**config.mk**
```make
export PLATFORM = asap7
export DESIGN_NAME = load_store_unit
export DESIGN_NICKNAME = d
export VERILOG_FILES = /design/src/rtl/lsu_pkg.sv /design/src/rtl/lsu_lane_mux.sv /design/src/rtl/load_store_unit.sv
export SDC_FILE = /design/constraint.sdc
export NUM_CORES = 1
export LEC_CHECK = 0
export ABC_AREA = 1
export BUFFER_PORTS_ARGS = -buffer_cell BUFx2_ASAP7_75t_R
export CORE_AREA = 1 1 16.7 16.9
export CORNER = TC
export CTS_CLUSTER_SIZE = 28
export DETAILED_ROUTE_END_ITERATION = 16
export DIE_AREA = 0 0 17.7 17.9
export PLACE_DENSITY_LB_ADDON = 0.3
export SLEW_MARGIN = 20
export SYNTH_ARGS = -nofsm -noshare
export SYNTH_HDL_FRONTEND = slang
export SYNTH_SLANG_ARGS = --single-unit
```
**constraint.sdc**
```tcl
# times in ps, capacitances in fF
create_clock -name clk -period 340 [get_ports clk]
set_input_delay 68 -clock clk [delete_from_list [all_inputs] [get_ports clk]]
set_output_delay 68 -clock clk [all_outputs]
set_load 2 [all_outputs]
```
**src/rtl/lsu_pkg.sv**
```systemverilog
// Load/store unit shared definitions: funct3 codes,
// FSM encoding and address helpers.
package lsu_pkg;

  localparam logic [2:0] F3_B  = 3'b000;
  localparam logic [2:0] F3_H  = 3'b001;
  localparam logic [2:0] F3_W  = 3'b010;
  localparam logic [2:0] F3_BU = 3'b100;
  localparam logic [2:0] F3_HU = 3'b101;

  localparam logic [2:0] S_IDLE   = 3'd0;
  localparam logic [2:0] S_LOAD   = 3'd1;
  localparam logic [2:0] S_RMW_RD = 3'd2;
  localparam logic [2:0] S_WRITE  = 3'd3;
  localparam logic [2:0] S_RESP   = 3'd4;

  localparam logic [31:0] WORD_MASK = 32'hFFFF_FFFC;

  function automatic logic f3_legal(
    input logic       we,
    input logic [2:0] f3
  );
    if (we)
      return (f3 == F3_B) || (f3 == F3_H) || (f3 == F3_W);
    return (f3 == F3_B) || (f3 == F3_H) || (f3 == F3_W) ||
           (f3 == F3_BU) || (f3 == F3_HU);
  endfunction

endpackage

```
**src/rtl/lsu_lane_mux.sv**
```systemverilog
// Lane extract/extend for loads and lane merge for
// partial stores; little-endian byte ordering.
module lsu_lane_mux
  import lsu_pkg::*;
(
  input  logic [2:0]  funct3,
  input  logic [1:0]  off,
  input  logic [31:0] word,
  input  logic [31:0] wdata,
  output logic [31:0] ld_data,
  output logic [31:0] st_word
);

  logic [31:0] sh;
  logic [15:0] half;
  logic        sx;

  always_comb begin
    sh   = word >> {off, 3'b000};
    half = off[1] ? word[31:16] : word[15:0];
    sx   = ~funct3[2];
    ld_data = word;
    case (funct3[1:0])
      2'b00:   ld_data = {{24{sx & sh[7]}}, sh[7:0]};
      2'b01:   ld_data = {{16{sx & half[15]}}, half};
      default: ld_data = word;
    endcase
  end

  always_comb begin
    st_word = word;
    case (funct3[1:0])
      2'b00: st_word[{off, 3'b000} +: 8] = wdata[7:0];
      2'b01: begin
        if (off[1]) st_word[31:16] = wdata[15:0];
        else        st_word[15:0]  = wdata[15:0];
      end
      default: st_word = wdata;
    endcase
  end

endmodule

```
**src/rtl/load_store_unit.sv**
```systemverilog
// RV32I load/store unit: one request at a time,
// partial stores done as read-modify-write.
module load_store_unit
  import lsu_pkg::*;
#(
  parameter int ALIGN_CHECK = 1
) (
  input  logic        clk,
  input  logic        reset_n,
  input  logic        req_valid,
  output logic        req_ready,
  input  logic        req_we,
  input  logic [2:0]  req_funct3,
  input  logic [31:0] req_addr,
  input  logic [31:0] req_wdata,
  output logic        rsp_valid,
  output logic [31:0] rsp_rdata,
  output logic        rsp_err,
  output logic        dmem_we,
  output logic [31:0] dmem_addr,
  output logic [31:0] dmem_wd,
  input  logic [31:0] dmem_rd
);

  logic [2:0]  state_q, state_d;
  logic [2:0]  f3_q, f3_d;
  logic [1:0]  off_q, off_d;
  logic [31:0] addr_q, addr_d;
  logic [31:0] wdata_q, wdata_d;
  logic [31:0] buf_q, buf_d;
  logic        err_q, err_d;

  logic        legal;
  logic        mis;
  logic        bad;
  logic [1:0]  off_in;
  logic [31:0] ld_data;
  logic [31:0] st_word;

  lsu_lane_mux u_lane (
    .funct3  (f3_q),
    .off     (off_q),
    .word    (dmem_rd),
    .wdata   (wdata_q),
    .ld_data (ld_data),
    .st_word (st_word)
  );

  always_comb begin
    legal = f3_legal(req_we, req_funct3);
    mis   = (ALIGN_CHECK != 0) &&
            (((req_funct3[1:0] == 2'b01) && req_addr[0]) ||
             ((req_funct3[1:0] == 2'b10) &&
              (req_addr[1:0] != 2'b00)));
    bad   = !legal || mis;
    // Lane offset snapped to natural alignment when unchecked.
    case (req_funct3[1:0])
      2'b01:   off_in = {req_addr[1], 1'b0};
      2'b10:   off_in = 2'b00;
      default: off_in = req_addr[1:0];
    endcase
  end

  always_comb begin
    state_d = state_q;
    f3_d    = f3_q;
    off_d   = off_q;
    addr_d  = addr_q;
    wdata_d = wdata_q;
    buf_d   = buf_q;
    err_d   = err_q;
    unique case (1'b1)
      state_q == S_IDLE: begin
        if (req_valid) begin
          f3_d    = req_funct3;
          off_d   = off_in;
          addr_d  = req_addr & WORD_MASK;
          wdata_d = req_wdata;
          err_d   = bad;
          buf_d   = '0;
          if (bad)
            state_d = S_RESP;
          else if (!req_we)
            state_d = S_LOAD;
          else if (req_funct3 == F3_W) begin
            buf_d   = req_wdata;
            state_d = S_WRITE;
          end else
            state_d = S_RMW_RD;
        end
      end
      state_q == S_LOAD: begin
        buf_d   = ld_data;
        state_d = S_RESP;
      end
      state_q == S_RMW_RD: begin
        buf_d   = st_word;
        state_d = S_WRITE;
      end
      state_q == S_WRITE: begin
        buf_d   = '0;
        state_d = S_RESP;
      end
      state_q == S_RESP: begin
        buf_d   = '0;
        err_d   = 1'b0;
        state_d = S_IDLE;
      end
      default: state_d = S_IDLE;
    endcase
  end

  always_ff @(posedge clk or negedge reset_n) begin
    if (!reset_n) begin
      state_q <= S_IDLE;
      f3_q    <= '0;
      off_q   <= '0;
      addr_q  <= '0;
      wdata_q <= '0;
      buf_q   <= '0;
      err_q   <= 1'b0;
    end else begin
      state_q <= state_d;
      f3_q    <= f3_d;
      off_q   <= off_d;
      addr_q  <= addr_d;
      wdata_q <= wdata_d;
      buf_q   <= buf_d;
      err_q   <= err_d;
    end
  end

  assign req_ready = (state_q == S_IDLE);
  assign rsp_valid = (state_q == S_RESP);
  assign rsp_err   = rsp_valid & err_q;
  assign rsp_rdata = rsp_valid ? buf_q : '0;
  assign dmem_we   = (state_q == S_WRITE);
  assign dmem_addr = req_ready ? '0 : addr_q;
  assign dmem_wd   = dmem_we ? buf_q : '0;

endmodule
```
# Word-level counts from Yosys, hierarchy flattened
# Cells that the tools add are included.
[word_totals]
elab_cells = 72
ff_bits = 103
in_bits = 103
out_inout_bits = 100
[classes]
n_mux = 25
bitwise_logic = 4
shift = 3
n_eq_ne = 12
n_reduce_logical = 20
addsub = 1
[ops]
columns = ["operator", "count"]
rows = [
  ["32-bit two-way mux", 7],
  ["32-bit case mux with 2 select lines", 2],
  ["32-bit case mux with 4 select lines", 1],
  ["16-bit two-way mux", 3],
  ["32-bit bitwise mux", 1],
  ["8-bit by 7-bit variable shift with 32-bit output, first input constant", 1],
  ["8-bit by 7-bit variable part select with 32-bit output", 1],
  ["32-bit by 5-bit >> shifter with 8-bit output", 1],
  ["3-bit by 2-bit equality test with 1-bit output, second input constant", 3],
  ["3-bit equality test, second input constant", 3],
  ["3-bit case mux with 3 select lines", 1],
  ["5-bit negator with 7-bit output", 1],
  ["3-bit by 1-bit equality test with 1-bit output, second input constant", 2],
  ["3-bit logical NOT", 2],
  ["1-bit logical OR", 6],
  ["3-bit two-way mux", 2],
  ["2-bit AND reduction", 3],
  ["1-bit two-way mux", 5],
  ["2-bit by 1-bit equality test with 1-bit output, second input constant", 2],
  ["2-bit case mux with 2 select lines", 1],
  ["2-bit nonzero test", 2],
  ["4-bit nonzero test", 1],
  ["2-bit OR reduction", 2],
  ["1-bit AND", 3],
  ["8 further kinds", 9],
]

# Longest topological paths before layout
# Gate-level depths: netlist of the first run.
[depth]
depth_word = 11
ltp_mapped = 10
mapped_depth_nobuf = 8

# Hierarchy
# From an unflattened synthesis of the first run, not the netlist that was laid out.
[unflattened]
hier_cells = 1059
area_unflattened_um2 = 127.983
[modules_own_cells]
columns = ["module", "area_per_inst_um2", "cells_per_inst", "n_inst", "seq_area_each_um2"]
rows = [
  ["load_store_unit", 97.628, 759, 1, 39.045],
  ["lsu_lane_mux", 30.356, 300, 1, 0.000],
]

# Worst setup path before layout of the first run
# OpenSTA, ideal clock, no wires.
[synth_timing]
kind = "register -> output"
startpoint = "reg state_q[2]"
endpoint = "out dmem_addr[10]"
t_required_ps = 272.0
t_arrival_ps = 244.8
path_stages_with_launch = 7
setup_slack_ps = 27.2
n_path_buf = 3
cell_sequence = "DFFASRHQNx1 -> INVx1 -> NOR2x1 -> BUFx3 -> BUFx2 -> BUFx2 -> NOR2x1"
[synth_between]
elab_chain_cells = 2
[synth_lines]
columns = ["element", "line_no", "rtl"]
rows = [
  ["from (decl)", "load_store_unit.sv:25", "logic [2:0] state_q, state_d;"],
  ["from (signal assigned)", "load_store_unit.sv:123", "state_q <= state_d;"],
  ["3-bit logical NOT", "load_store_unit.sv:133", "assign req_ready = (state_q == S_IDLE);"],
  ["32-bit two-way mux", "load_store_unit.sv:138", "assign dmem_addr = req_ready ? '0 : addr_q;"],
  ["to (decl)", "load_store_unit.sv:20", "output logic [31:0] dmem_addr,"],
]
# No other way between the ends.

# Final worst setup path of the first run
[layout_timing]
startpoint = "reg state_q[1]"
endpoint = "out dmem_addr[9]"
# Same word-level chain as after synthesis.

==> results by group, run 1 <==
Layout
  – Share of cells above drive strength 1: 31.2%
  – Antenna Cells: 0
  – Final core occ: 60.6%
  – Area Growth Syn to Fin: 23.3%
  – Nets: 1394
  – Final instance count without filler cells: 1412

Critical path
  – Critical path buffers and inverters: 3
  – Worst setup path class: reg2out
  – Cell family with most CP delay: buffers and inverters
  – CP Max Fanout: 8
  – Critical path's most frequent cell: BUFx3
  – Crit end category: output pin
  – CP peak stage delay: around 69 ps
  – Worst setup SP type: flop
  – Crit path required time: about 270 ps
  – CP cell instances: BUFx3, NAND2x2, NOR2x2, BUFx6f, NOR2x1, BUFx3
  – Worst path arrival time: 291 ps
  – Slowest CP cell: DFFASRHQNx1

Route
  – Post-route DRC violation count: 0
  – DR WL M4: 442 µm
  – Routed WL per cell: 2.35 µm
  – Antenna-violating nets left: 0
  – Drt total wl: approximately 3300 µm
  – Drt first pass iters: 4
  – Via count: 10082
  – M2 Wirelength: around 1200 µm
  – Drt first-iter violations: 251
  – M3 wire length: 1550 µm
  – Routed vias/inst: between 7 and 8

Floorplan
  – Die ar.: between 300 and 400 µm²
  – Num ports: just over 200
  – CORE AREA: 245 µm²
  – Die H: roughly 18 µm
  – Die W: 17.7 µm
  – Row count: between 50 and 60
  – Initial Utilization: ~50%

Place
  – Routability Congestion: 0.606
  – Setup WS pre-CTS: 19.2 ps
  – Port buffer count: 200
  – Dpl cells: 1376
  – Final HPWL DP: 2510 µm

STA
  – Actual slew at the worst max-slew pin: 112 ps
  – F_max: 2790 MHz
  – RSZ-0062 raised after global routing: yes
  – Final Worst Setup Slack: -18.6 ps
  – Max Slew Vio Count: 0
  – Period utilisation layout: 105%
  – Period minus WS final: 359 ps
  – Clk_skew: around 7.6 ps
  – Final Setup Violations: 96
  – Hold violation count in the final report: 0
  – Rel. slew slack: between 60% and 70%

Global routing
  – Total GRT Usage: 12.4%
  – First-pass GRT wire length: 4940 µm
  – Top Usage Layer GRT: M2
  – Vias in the first global route: 9026
  – M2 usage: 29.1%
  – Routing usage on M3: a little under a quarter
  – Largest net degree at the start of global routing: 43
  – GR Util M4: 4.21%
  – Global route total overflow: 0

Hold path
  – Worst hold path class: in2reg

CTS
  – CTS sink cnt: slightly above 100
  – Clock latency at the later pin of the worst-skew pair: 74 ps
  – Worst-path clk slew: 40 ps
  – CTS H-tree lvls: 3
  – Clock Tree Root: BUFx4
  – TritonCTS buffer count: 9
  – CTS tree: done
  – CTS Buffer Depth: 2

Power and ir drop
  – PwrDens: 20200 mW/mm²
  – Combinational share of power: 68.0%
  – Seq pwr share: 24.3%
  – Clk network pwr share: 7.7%
  – Total design power: ~3000 µW
  – LEAKAGE: roughly 0.12 µW
  – Sw Ratio: 49.9%
  – NetSw: roughly 1500 µW
  – VDD IR max: 6.67 mV
  – Int Power: 1510 µW

Synthesis
  – Syn. warnings: 1
  – Post-Synthesis Cells: approximately 1000
  – Yosys top cell area share: between 30% and 40%
  – Post-synth top flop: DFFASRHQNx1
  – Synthesized flop and latch total: 103
  – Asr flop ratio synth: 100%
  – Register area share after synthesis: 32.4%
  – Mapped cell area: 120 µm²
  – Avg Cell Area, Syn: 0.121 µm²
  – Area leader, netlist: DFFASRHQNx1
  – Synth top area cells: DFFASRHQNx1 (32%), AOI21x1 (10%), NOR2x1 (9.0%), AO21x1 (7.1%), NAND2x1 (7.1%)
  – Post-synth top cells: NOR2x1 (124), AOI21x1 (106), DFFASRHQNx1 (103), AO21x1 (98), NAND2x1 (98)
  – Most common cell in the synthesized netlist: NOR2x1
  – Netlist cell types: 30

Status
  – Failing checks: negative setup slack
  – Status: finished, violations left

Job
  – # Max-Cap Violations: 0
-- per-stage QoR --
| step | hold WS, ps | instance area (µm²) | setup TNS, ps |
|---|---|---|---|
| after floorplan | 46.8 | 125 | 0 |
| after global placement | 59.6 | 140 | 0 |
| after detailed placement | 59.6 | 140 | 0 |
| after CTS | 4.38 | 146 | -576 |
| after global routing | 0.0992 | 149 | -1796 |
| final | 5.31 | 149 | -1057 |
-- sequential cells by signal (all words and copies together), names as in the netlist --
name and cells:
wdata_q 32, err_q 1, addr_q 30, state_q 3
buf_q 32, f3_q 3, off_q 2
-- path summary, 6_finish.rpt --
path                                        start                     end  slack [ps]  cells after the start
hold reg to reg              buf_q[1]$_DFFE_PN0P_    buf_q[1]$_DFFE_PN0P_          58                      1
setup / recovery           state_q[1]$_DFFE_PN0P_            dmem_addr[9]         -19                      6
hold / removal                       req_addr[21]  addr_q[21]$_DFFE_PN0P_           5                      2
max in group asynchronous                 reset_n   buf_q[15]$_DFFE_PN0P_         225                      3
setup reg to reg           state_q[1]$_DFFE_PN0P_  wdata_q[0]$_DFFE_PN0P_           6                      9
min in group asynchronous                 reset_n  addr_q[18]$_DFFE_PN0P_           8                      2
-- metal layers --
metal  share of wire [%]  vias up
M1                     -     3721
M6                     0        0
M2                    35     5401
M7                     0        -
M4                    13      144
M3                    47      816
M5                   4.5        0
-- layout make-up --
cell class / count / area, µm²
Fill cell: 1402 / 96.7
Multi-Input combinational cell: 711 / 70.8
Sequential cell: 103 / 39.0
Timing Repair Buffer: 258 / 23.1
Inverter: 103 / 4.75
Tie cell: 105 / 4.59
Tap cell: 116 / 3.38
Clock inverter: 7 / 2.00
Clock buffer: 9 / 0.919
-- what timing repair did --
item / in CTS / in global routing
hold buffers: 1 / 2
setup buffers: 9 / 0
hold endpoints to repair: 9 / 2
pin swaps: 1 / 2
setup endpoints to repair: 98 / 152
cloned: 6 / 2
resized for setup: 63 / 77
-- cells by family (layout without fill, tap and decap cells) --
logic type	after synthesis	in the layout	synth area share, %
AND/OR/NAND/NOR	399	399	29.7
flip-flops	103	103	32.4
buffers and inverters	178	377	9.48
other	2	105	0.0726
XOR/XNOR	1	1	0.145
AO/OA/AOI/OAI	311	311	28.2
-- layout by cell type (no fill, tap or decap), drive strengths merged --
master,instances
OAI21,66
NAND3,1
BUF,267
NAND2,103
AO21,98
AOI22,25
AO32,1
OR3,5
XNOR2,1
AOI21,106
NOR2,128
TIEHI,103
CKINVDC,5
OA211,2
AND4,6
AND3,69
OA21,13
TIELO,2
INV,105
AND2,87
DFFASRHQN,103
-- power groups by stage --
stage	Combinational, µW	Sequential [µW]	Clock [µW]
6_report	2040	730	231
5_1_grt	2120	740	241
4_1_cts	1960	727	231
3_5_place_dp	1830	743	0
3_3_place_gp	1810	743	0
2_1_floorplan	1580	716	0
(Power assumes the default switching activity.)
==> run 2, diff against run 1 <==
--- a/config.mk
+++ b/config.mk
@@ -7,11 +7,13 @@
 export LEC_CHECK = 0
 export ABC_AREA = 1
 export BUFFER_PORTS_ARGS = -buffer_cell BUFx2_ASAP7_75t_R
-export CORE_AREA = 1 1 16.7 16.9
+export CELL_PAD_IN_SITES_DETAIL_PLACEMENT = 1
+export CELL_PAD_IN_SITES_GLOBAL_PLACEMENT = 1
+export CORE_AREA = 1 1 17.9 18.1
 export CORNER = TC
 export CTS_CLUSTER_SIZE = 28
 export DETAILED_ROUTE_END_ITERATION = 16
-export DIE_AREA = 0 0 17.7 17.9
+export DIE_AREA = 0 0 18.9 19.1
 export PLACE_DENSITY_LB_ADDON = 0.3
 export SLEW_MARGIN = 20
 export SYNTH_ARGS = -nofsm -noshare
==> constraint.sdc (replaced) <==
# times in ps, capacitances in fF
create_clock -name clk -period 340 [get_ports clk]
set_input_delay 17 -clock clk [delete_from_list [all_inputs] [get_ports clk]]
set_output_delay 17 -clock clk [all_outputs]
set_load 2 [all_outputs]
==> results by group, run 2 (same netlist as run 1, synthesis figures left out) <==
Layout
  – Antenna Cells: 0
  – Largest registers: buf_q: 32 flops, wdata_q: 32 flops, addr_q: 30 flops
  – Commonest non-fill, non-tap cell in the layout: BUFx2
  – Filler Cell Count: 2325
  – Leading cell types in the layout, fill and taps excluded: BUFx2 (434), NOR2x1 (122), AOI21x1 (106)
  – Nets: 1622
  – Final core occ: between 50% and 60%
  – Area Growth Syn to Fin: 33.6%
  – Share of cells above drive strength 1: 40.9%

STA
  – Period minus WS final: roughly 330 ps
  – Rel. slew slack: a little over three fifths
  – Actual slew at the worst max-slew pin: 120 ps
  – F_max: about 3000 MHz
  – Final Worst Setup Slack: 9.66 ps
  – Clk_skew: 6.67 ps
  – Hold violation count in the final report: 0
  – Max Slew Vio Count: 0
  – Period utilisation layout: between 90 and 100%
  – Hold slack: 2.99 ps
  – Final Setup Violations: 0

Place
  – Port buffer count: 200
  – Final HPWL DP: 2740 µm
  – Routability Congestion: 0.603
  – Setup WS pre-CTS: 24.5 ps

Route
  – Routed vias/inst: 6.83
  – Post-route DRC violation count: 0
  – M3 wire length: 1970 µm
  – Drt first pass iters: 4
  – Routed WL per cell: 2.37 µm
  – DR WL M4: 396 µm
  – Via count: ~11000
  – Antenna-violating nets left: 0
  – Drt first-iter violations: 112
  – M2 Wirelength: approximately 1400 µm
  – Drt total wl: about 3900 µm

Critical path
  – Worst setup SP type: flop
  – Cell family with most CP delay: flip-flops
  – CP cell instances: NAND2x2, BUFx4f, AOI21x1, OAI21x1, NAND2x1, AOI21x1, BUFx2, AOI21x1, BUFx2
  – Worst path arrival time: 385 ps
  – Crit path required time: ~400 ps
  – Critical path buffers and inverters: 3
  – Worst setup path class: reg2reg
  – CP Max Fanout: 15
  – Slowest CP cell: DFFASRHQNx1
  – Crit end category: flop
  – CP peak stage delay: ~92 ps
  – Critical path's most frequent cell: AOI21x1

CTS
  – Clock latency at the later pin of the worst-skew pair: 71 ps
  – CTS Buffer Depth: 2
  – CTS sink cnt: 103
  – CTS H-tree lvls: 3
  – TritonCTS buffer count: 9
  – Worst-path clk slew: 36 ps
  – Clock Tree Root: BUFx4
  – CTS tree: done

Power and ir drop
  – PwrDens: between 15000 and 20000 mW/mm²
  – VDD IR max: 7.57 mV
  – LEAKAGE: 0.122 µW

Hold path
  – Worst hold path class: in2reg

Floorplan
  – Die W: 18.9 µm
  – Die H: 19.1 µm
  – Initial Utilization: between 40% and 50%
  – Num ports: 203
  – Row count: 63
  – CORE AREA: roughly 290 µm²
  – Die ar.: 361 µm²

Status
  – Status: complete, no violations

Job
  – # Max-Cap Violations: 0

Global routing
  – Vias in the first global route: between 10000 and 15000
  – Global route total overflow: 0
  – Largest net degree at the start of global routing: around 50
  – Total GRT Usage: a little over an eighth
  – First-pass GRT wire length: 5880 µm
==> run 2: path summary, 6_finish.rpt <==
kind                                 startpoint                      end  slack (ps)  cells after the start
max in group asynchronous               reset_n  wdata_q[26]$_DFFE_PN0P_         205                      7
max reg2reg                 f3_q[1]$_DFFE_PN0P_    buf_q[28]$_DFFE_PN0P_          10                      9
min in group asynchronous               reset_n   wdata_q[6]$_DFFE_PN0P_          11                      5
max                         f3_q[1]$_DFFE_PN0P_    buf_q[28]$_DFFE_PN0P_          10                      9
min                               req_wdata[23]    buf_q[23]$_DFFE_PN0P_           3                      6
min reg2reg                buf_q[1]$_DFFE_PN0P_     buf_q[1]$_DFFE_PN0P_          59                      1
==> run 2: worst reg2reg max path, stage delays in order, from the launching register on <==
cell,delay (ps)
DFFASRHQNx1,92
NAND2x2,41
BUFx4f,47
AOI21x1,33
OAI21x1,14
NAND2x1,19
AOI21x1,14
BUFx2,22
AOI21x1,12
BUFx2,19
==> run 2: routing by layer <==
metal / vias up / global-route usage (%) / share of wire, %
M3: 752 / 27.7 / 50
M5: 0 / 2.88 / 3.2
M1: 4176 / - / -
M4: 129 / 3.27 / 10
M2: 6220 / 29.3 / 36
M7: - / 0 / 0
M6: 0 / 0 / 0
==> run 2: what timing repair did <==
action	in CTS	in global routing
hold buffers	235	0
endpoints found under the hold margin	146	0
setup buffers	2	9
cloned	0	0
resized for setup	5	5
setup endpoints to repair	53	36
==> run 2: final cells by class <==
cell class                 instances  area [µm²]  area share [%]
clock buffer                      10        1.09           0.680
clock inverter                     6       0.831           0.516
inverter                         103        4.67            2.90
multi-input combinational        711        70.0            43.5
sequential                       103        39.0            24.3
tap                              126        3.67            2.28
tie                              105        4.59            2.85
timing repair buffer             486        37.0            23.0
==> run 2: report_power, final <==
part           internal (µW)  leakage [µW]  total (µW)  switching (µW)
logic                    886         0.102        2110            1230
registers                591        0.0173         738             146
clock network           69.5       0.00209         208             138
==> run 2: metrics by stage <==
step	TNS (ps)	power [µW]	cell area [µm²]	cells
detailed placement	0	2600	140	1386
global placement	0	2580	140	1386
floorplan	0	2290	125	1097
global route	-0.0697	3170	161	1650
finish	0	3060	161	1650
CTS	0	3010	160	1639
==> run 3, diff against run 2 <==
--- a/config.mk
+++ b/config.mk
@@ -5,15 +5,15 @@
 export SDC_FILE = /design/constraint.sdc
 export NUM_CORES = 1
 export LEC_CHECK = 0
-export ABC_AREA = 1
+export ABC_AREA = 0
 export BUFFER_PORTS_ARGS = -buffer_cell BUFx2_ASAP7_75t_R
 export CELL_PAD_IN_SITES_DETAIL_PLACEMENT = 1
 export CELL_PAD_IN_SITES_GLOBAL_PLACEMENT = 1
-export CORE_AREA = 1 1 17.9 18.1
+export CORE_AREA = 1 1 17 17.2
 export CORNER = TC
 export CTS_CLUSTER_SIZE = 28
 export DETAILED_ROUTE_END_ITERATION = 16
-export DIE_AREA = 0 0 18.9 19.1
+export DIE_AREA = 0 0 18 18.2
 export PLACE_DENSITY_LB_ADDON = 0.3
 export SLEW_MARGIN = 20
 export SYNTH_ARGS = -nofsm -noshare
==> constraint.sdc (replaced) <==
# times in ps, capacitances in fF
create_clock -name clk -period 360 [get_ports clk]
set_input_delay 18 -clock clk [delete_from_list [all_inputs] [get_ports clk]]
set_output_delay 18 -clock clk [all_outputs]
set_load 2 [all_outputs]
==> results by group, run 3 <==
Status
  – Status: complete, no violations

Place
  – Placed Area: 127 µm²
  – Port buffer count: 200
  – Routability Congestion: about 0.57
  – Setup WS pre-CTS: 39.1 ps
  – Final HPWL DP: 2280 µm

Power and ir drop
  – Sw Ratio: 45.7%
  – VDD IR max: 7.33 mV
  – Combinational share of power: 63.9%
  – NetSw: 1160 µW
  – Clk network pwr share: roughly 8.5%
  – LEAKAGE: 0.102 µW
  – Int Power: about 1400 µW
  – Seq pwr share: 27.6%
  – PwrDens: 17600 mW/mm²
  – Total design power: 2540 µW

Global routing
  – GR Util M4: about 3.2%
  – First-pass GRT wire length: 5200 µm
  – Total GRT Usage: 12.5%
  – Global route total overflow: 0
  – Largest net degree at the start of global routing: 48
  – M2 usage: between 20% and 30%
  – Top Usage Layer GRT: M2
  – Routing usage on M3: 26.4%
  – Vias in the first global route: about 9400

Floorplan
  – Initial Utilization: 42.7%
  – Die W: 18 µm
  – Num ports: 203
  – Row count: between 50 and 60
  – Die H: 18.2 µm
  – CORE AREA: about 250 µm²
  – Die ar.: 328 µm²

CTS
  – Worst-path clk slew: slightly below 40 ps
  – CTS H-tree lvls: 3
  – TritonCTS buffer count: 9
  – CTS sink cnt: 103
  – CTS Buffer Depth: 2
  – Clock Tree Root: BUFx4
  – Post-CTS Setup Inserts: 0
  – Clock latency at the later pin of the worst-skew pair: between 70 and 80 ps
  – CTS tree: done

Critical path
  – Worst path arrival time: roughly 330 ps
  – Crit end category: output pin
  – Worst setup SP type: flop
  – Crit path required time: 342 ps
  – Worst setup path class: reg2out
  – CP Max Fanout: 24

Hold path
  – Worst hold path class: in2reg

Layout
  – Final core occ: 56.8%
  – Commonest non-fill, non-tap cell in the layout: BUFx2
  – Antenna Cells: 0
  – Share of cells above drive strength 1: 46.7%
  – Leading cell types in the layout, fill and taps excluded: BUFx2 (392), NOR2x1 (147), AO21x1 (112)
  – Area Growth Syn to Fin: 33.2%
  – Nets: between 1000 and 1500
  – Largest registers: buf_q: 32 flops, wdata_q: 32 flops, addr_q: 30 flops
  – Seq. cell area: 39.0 µm²
  – Multi-input gate area: 60.8 µm²
  – Filler Cell Count: slightly below 2000
  – Final instance area: between 100 and 150 µm²

Route
  – Drt first pass iters: 4
  – Drt first-iter violations: 327
  – Antenna-violating nets left: 0
  – Routed vias/inst: between 7 and 8
  – Via count: 10085
  – Post-route DRC violation count: 0
  – Routed WL per cell: around 2.5 µm
  – Drt total wl: 3460 µm

STA
  – Max Slew Vio Count: 0
  – Clk_skew: 8.39 ps
  – F_max: 2880 MHz
  – Sum Neg Setup Slack: 0 ps
  – Final Setup Violations: 0
  – Actual slew at the worst max-slew pin: 203 ps
  – Period utilisation layout: 96.4%
  – Period minus WS final: about 350 ps
  – Final Worst Setup Slack: 12.8 ps
  – Rel. slew slack: 36.5%
  – Hold violation count in the final report: 0

Synthesis
  – Area leader, netlist: DFFASRHQNx1
  – Simple-gate portion of the synthesized area: 23.2%
  – Post-synthesis compound-gate area fraction: 32.8%
  – Adder-cell share of the synthesized area: 0%
  – Most common cell in the synthesized netlist: NOR2x1
  – Post-Synthesis Cells: between 700 and 800
  – Asr flop ratio synth: 100%
  – Mapped cell area: 108 µm²
  – Register area share after synthesis: 36.1%
  – Synth top area cells: DFFASRHQNx1 (36%), NOR2x1 (12%), AO21x1 (9.1%), AO221x1 (5.1%), OA31x2 (4.0%)
  – Post-synth top flop: DFFASRHQNx1
  – XOR/XNOR Fraction of Synth Area: 0.148%
  – Yosys top cell area share: 36.1%
  – Post-synth top cells: NOR2x1 (147), AO21x1 (112), DFFASRHQNx1 (103), BUFx2 (59), AND3x1 (42)
  – Synthesized flop and latch total: 103
  – Avg Cell Area, Syn: 0.136 µm²
  – Syn. warnings: 1
  – Largest family of logic cells by synthesized area: compound AO/OA/AOI/OAI gates
  – Netlist cell types: 36

Job
  – # Max-Cap Violations: 0
-- run 3: changes by cell type in the layout (fill, tap and decap cells not counted), moves of 22 or more --
cell	change
BUFx3	-22
AO221x1	+38
OA21x2	+28
NAND2x1	-59
INVx1	-58
BUFx2	-42
AOI22x1	-25
NOR2x1	+25
AOI21x1	-106
AND2x2	-48
AND3x1	-26
OAI21x1	-65
-- run 3: cell families (layout without fill, tap and decap cells) --
logic type	after synthesis	in the layout
compound gates	288	288
flops	103	103
simple gates	283	283
xor+xnor	1	1
buf+inv	120	476
other cells	2	105
-- run 3: critical path: stages (launching register included) --
cell,delay [ps]
DFFASRHQNx1,69
BUFx3,29
NAND2x1,16
OR2x2,47
BUFx12f,38
NOR2x1,14
BUFx2,24
-- run 3: cell type report --
type / count / share of cell area [%]
sequential: 103 / 27.1
multi-input combinational: 572 / 42.2
tie: 105 / 3.18
clock buffer: 9 / 0.637
clock inverter: 7 / 1.23
tap: 118 / 2.39
timing repair buffer: 420 / 22.1
inverter: 40 / 1.24
-- run 3: repair_timing --
action | 4_1_cts | 5_1_grt
hold buffers | 188 | 5
setup endpoints to repair | 0 | 30
endpoints found under the hold margin | 147 | 5
gates resized for setup | 0 | 3
-- run 3: through the flow --
stage | instances | hold slack (ps)
finish | 1374 | 2.67
global route | 1374 | 0.0462
CTS | 1369 | 0.0908
detailed placement | 1165 | 42.9
global placement | 1165 | 42.5
floorplan | 900 | -3.16
-- run 3: routing by layer --
layer  vias up  wire [µm]  part of all wire, %
M7           -          0                    0
M6           0          0                    0
M5           0        104                  3.0
M4         114        399                   12
M3         800       1720                   50
M2        5515       1230                   36
M1        3656          -                    -
-- run 3: worst paths after layout --
kind / from / end / slack (ps) / cells past startpoint
hold reg to reg: wdata_q[26]$_DFFE_PN0P_ / wdata_q[26]$_DFFE_PN0P_ / 69 / 2
setup reg to reg: off_q[1]$_DFFE_PN0P_ / buf_q[17]$_DFFE_PN0P_ / 28 / 6
min in group asynchronous: reset_n / wdata_q[2]$_DFFE_PN0P_ / 10 / 5
setup / recovery: state_q[0]$_DFFE_PN0P_ / rsp_rdata[27] / 13 / 6
hold / removal: req_wdata[0] / buf_q[0]$_DFFE_PN0P_ / 3 / 4
max in group asynchronous: reset_n / buf_q[22]$_DFFE_PN0P_ / 262 / 5
-- run 3: power groups by stage --
stage          sequential (µW)  combinational (µW)  clock [µW]
3_5_place_dp               709                1480           0
4_1_cts                    698                1590         216
6_report                   701                1620         214
3_3_place_gp               705                1470           0
2_1_floorplan              692                1260           0
5_1_grt                    712                1680         225
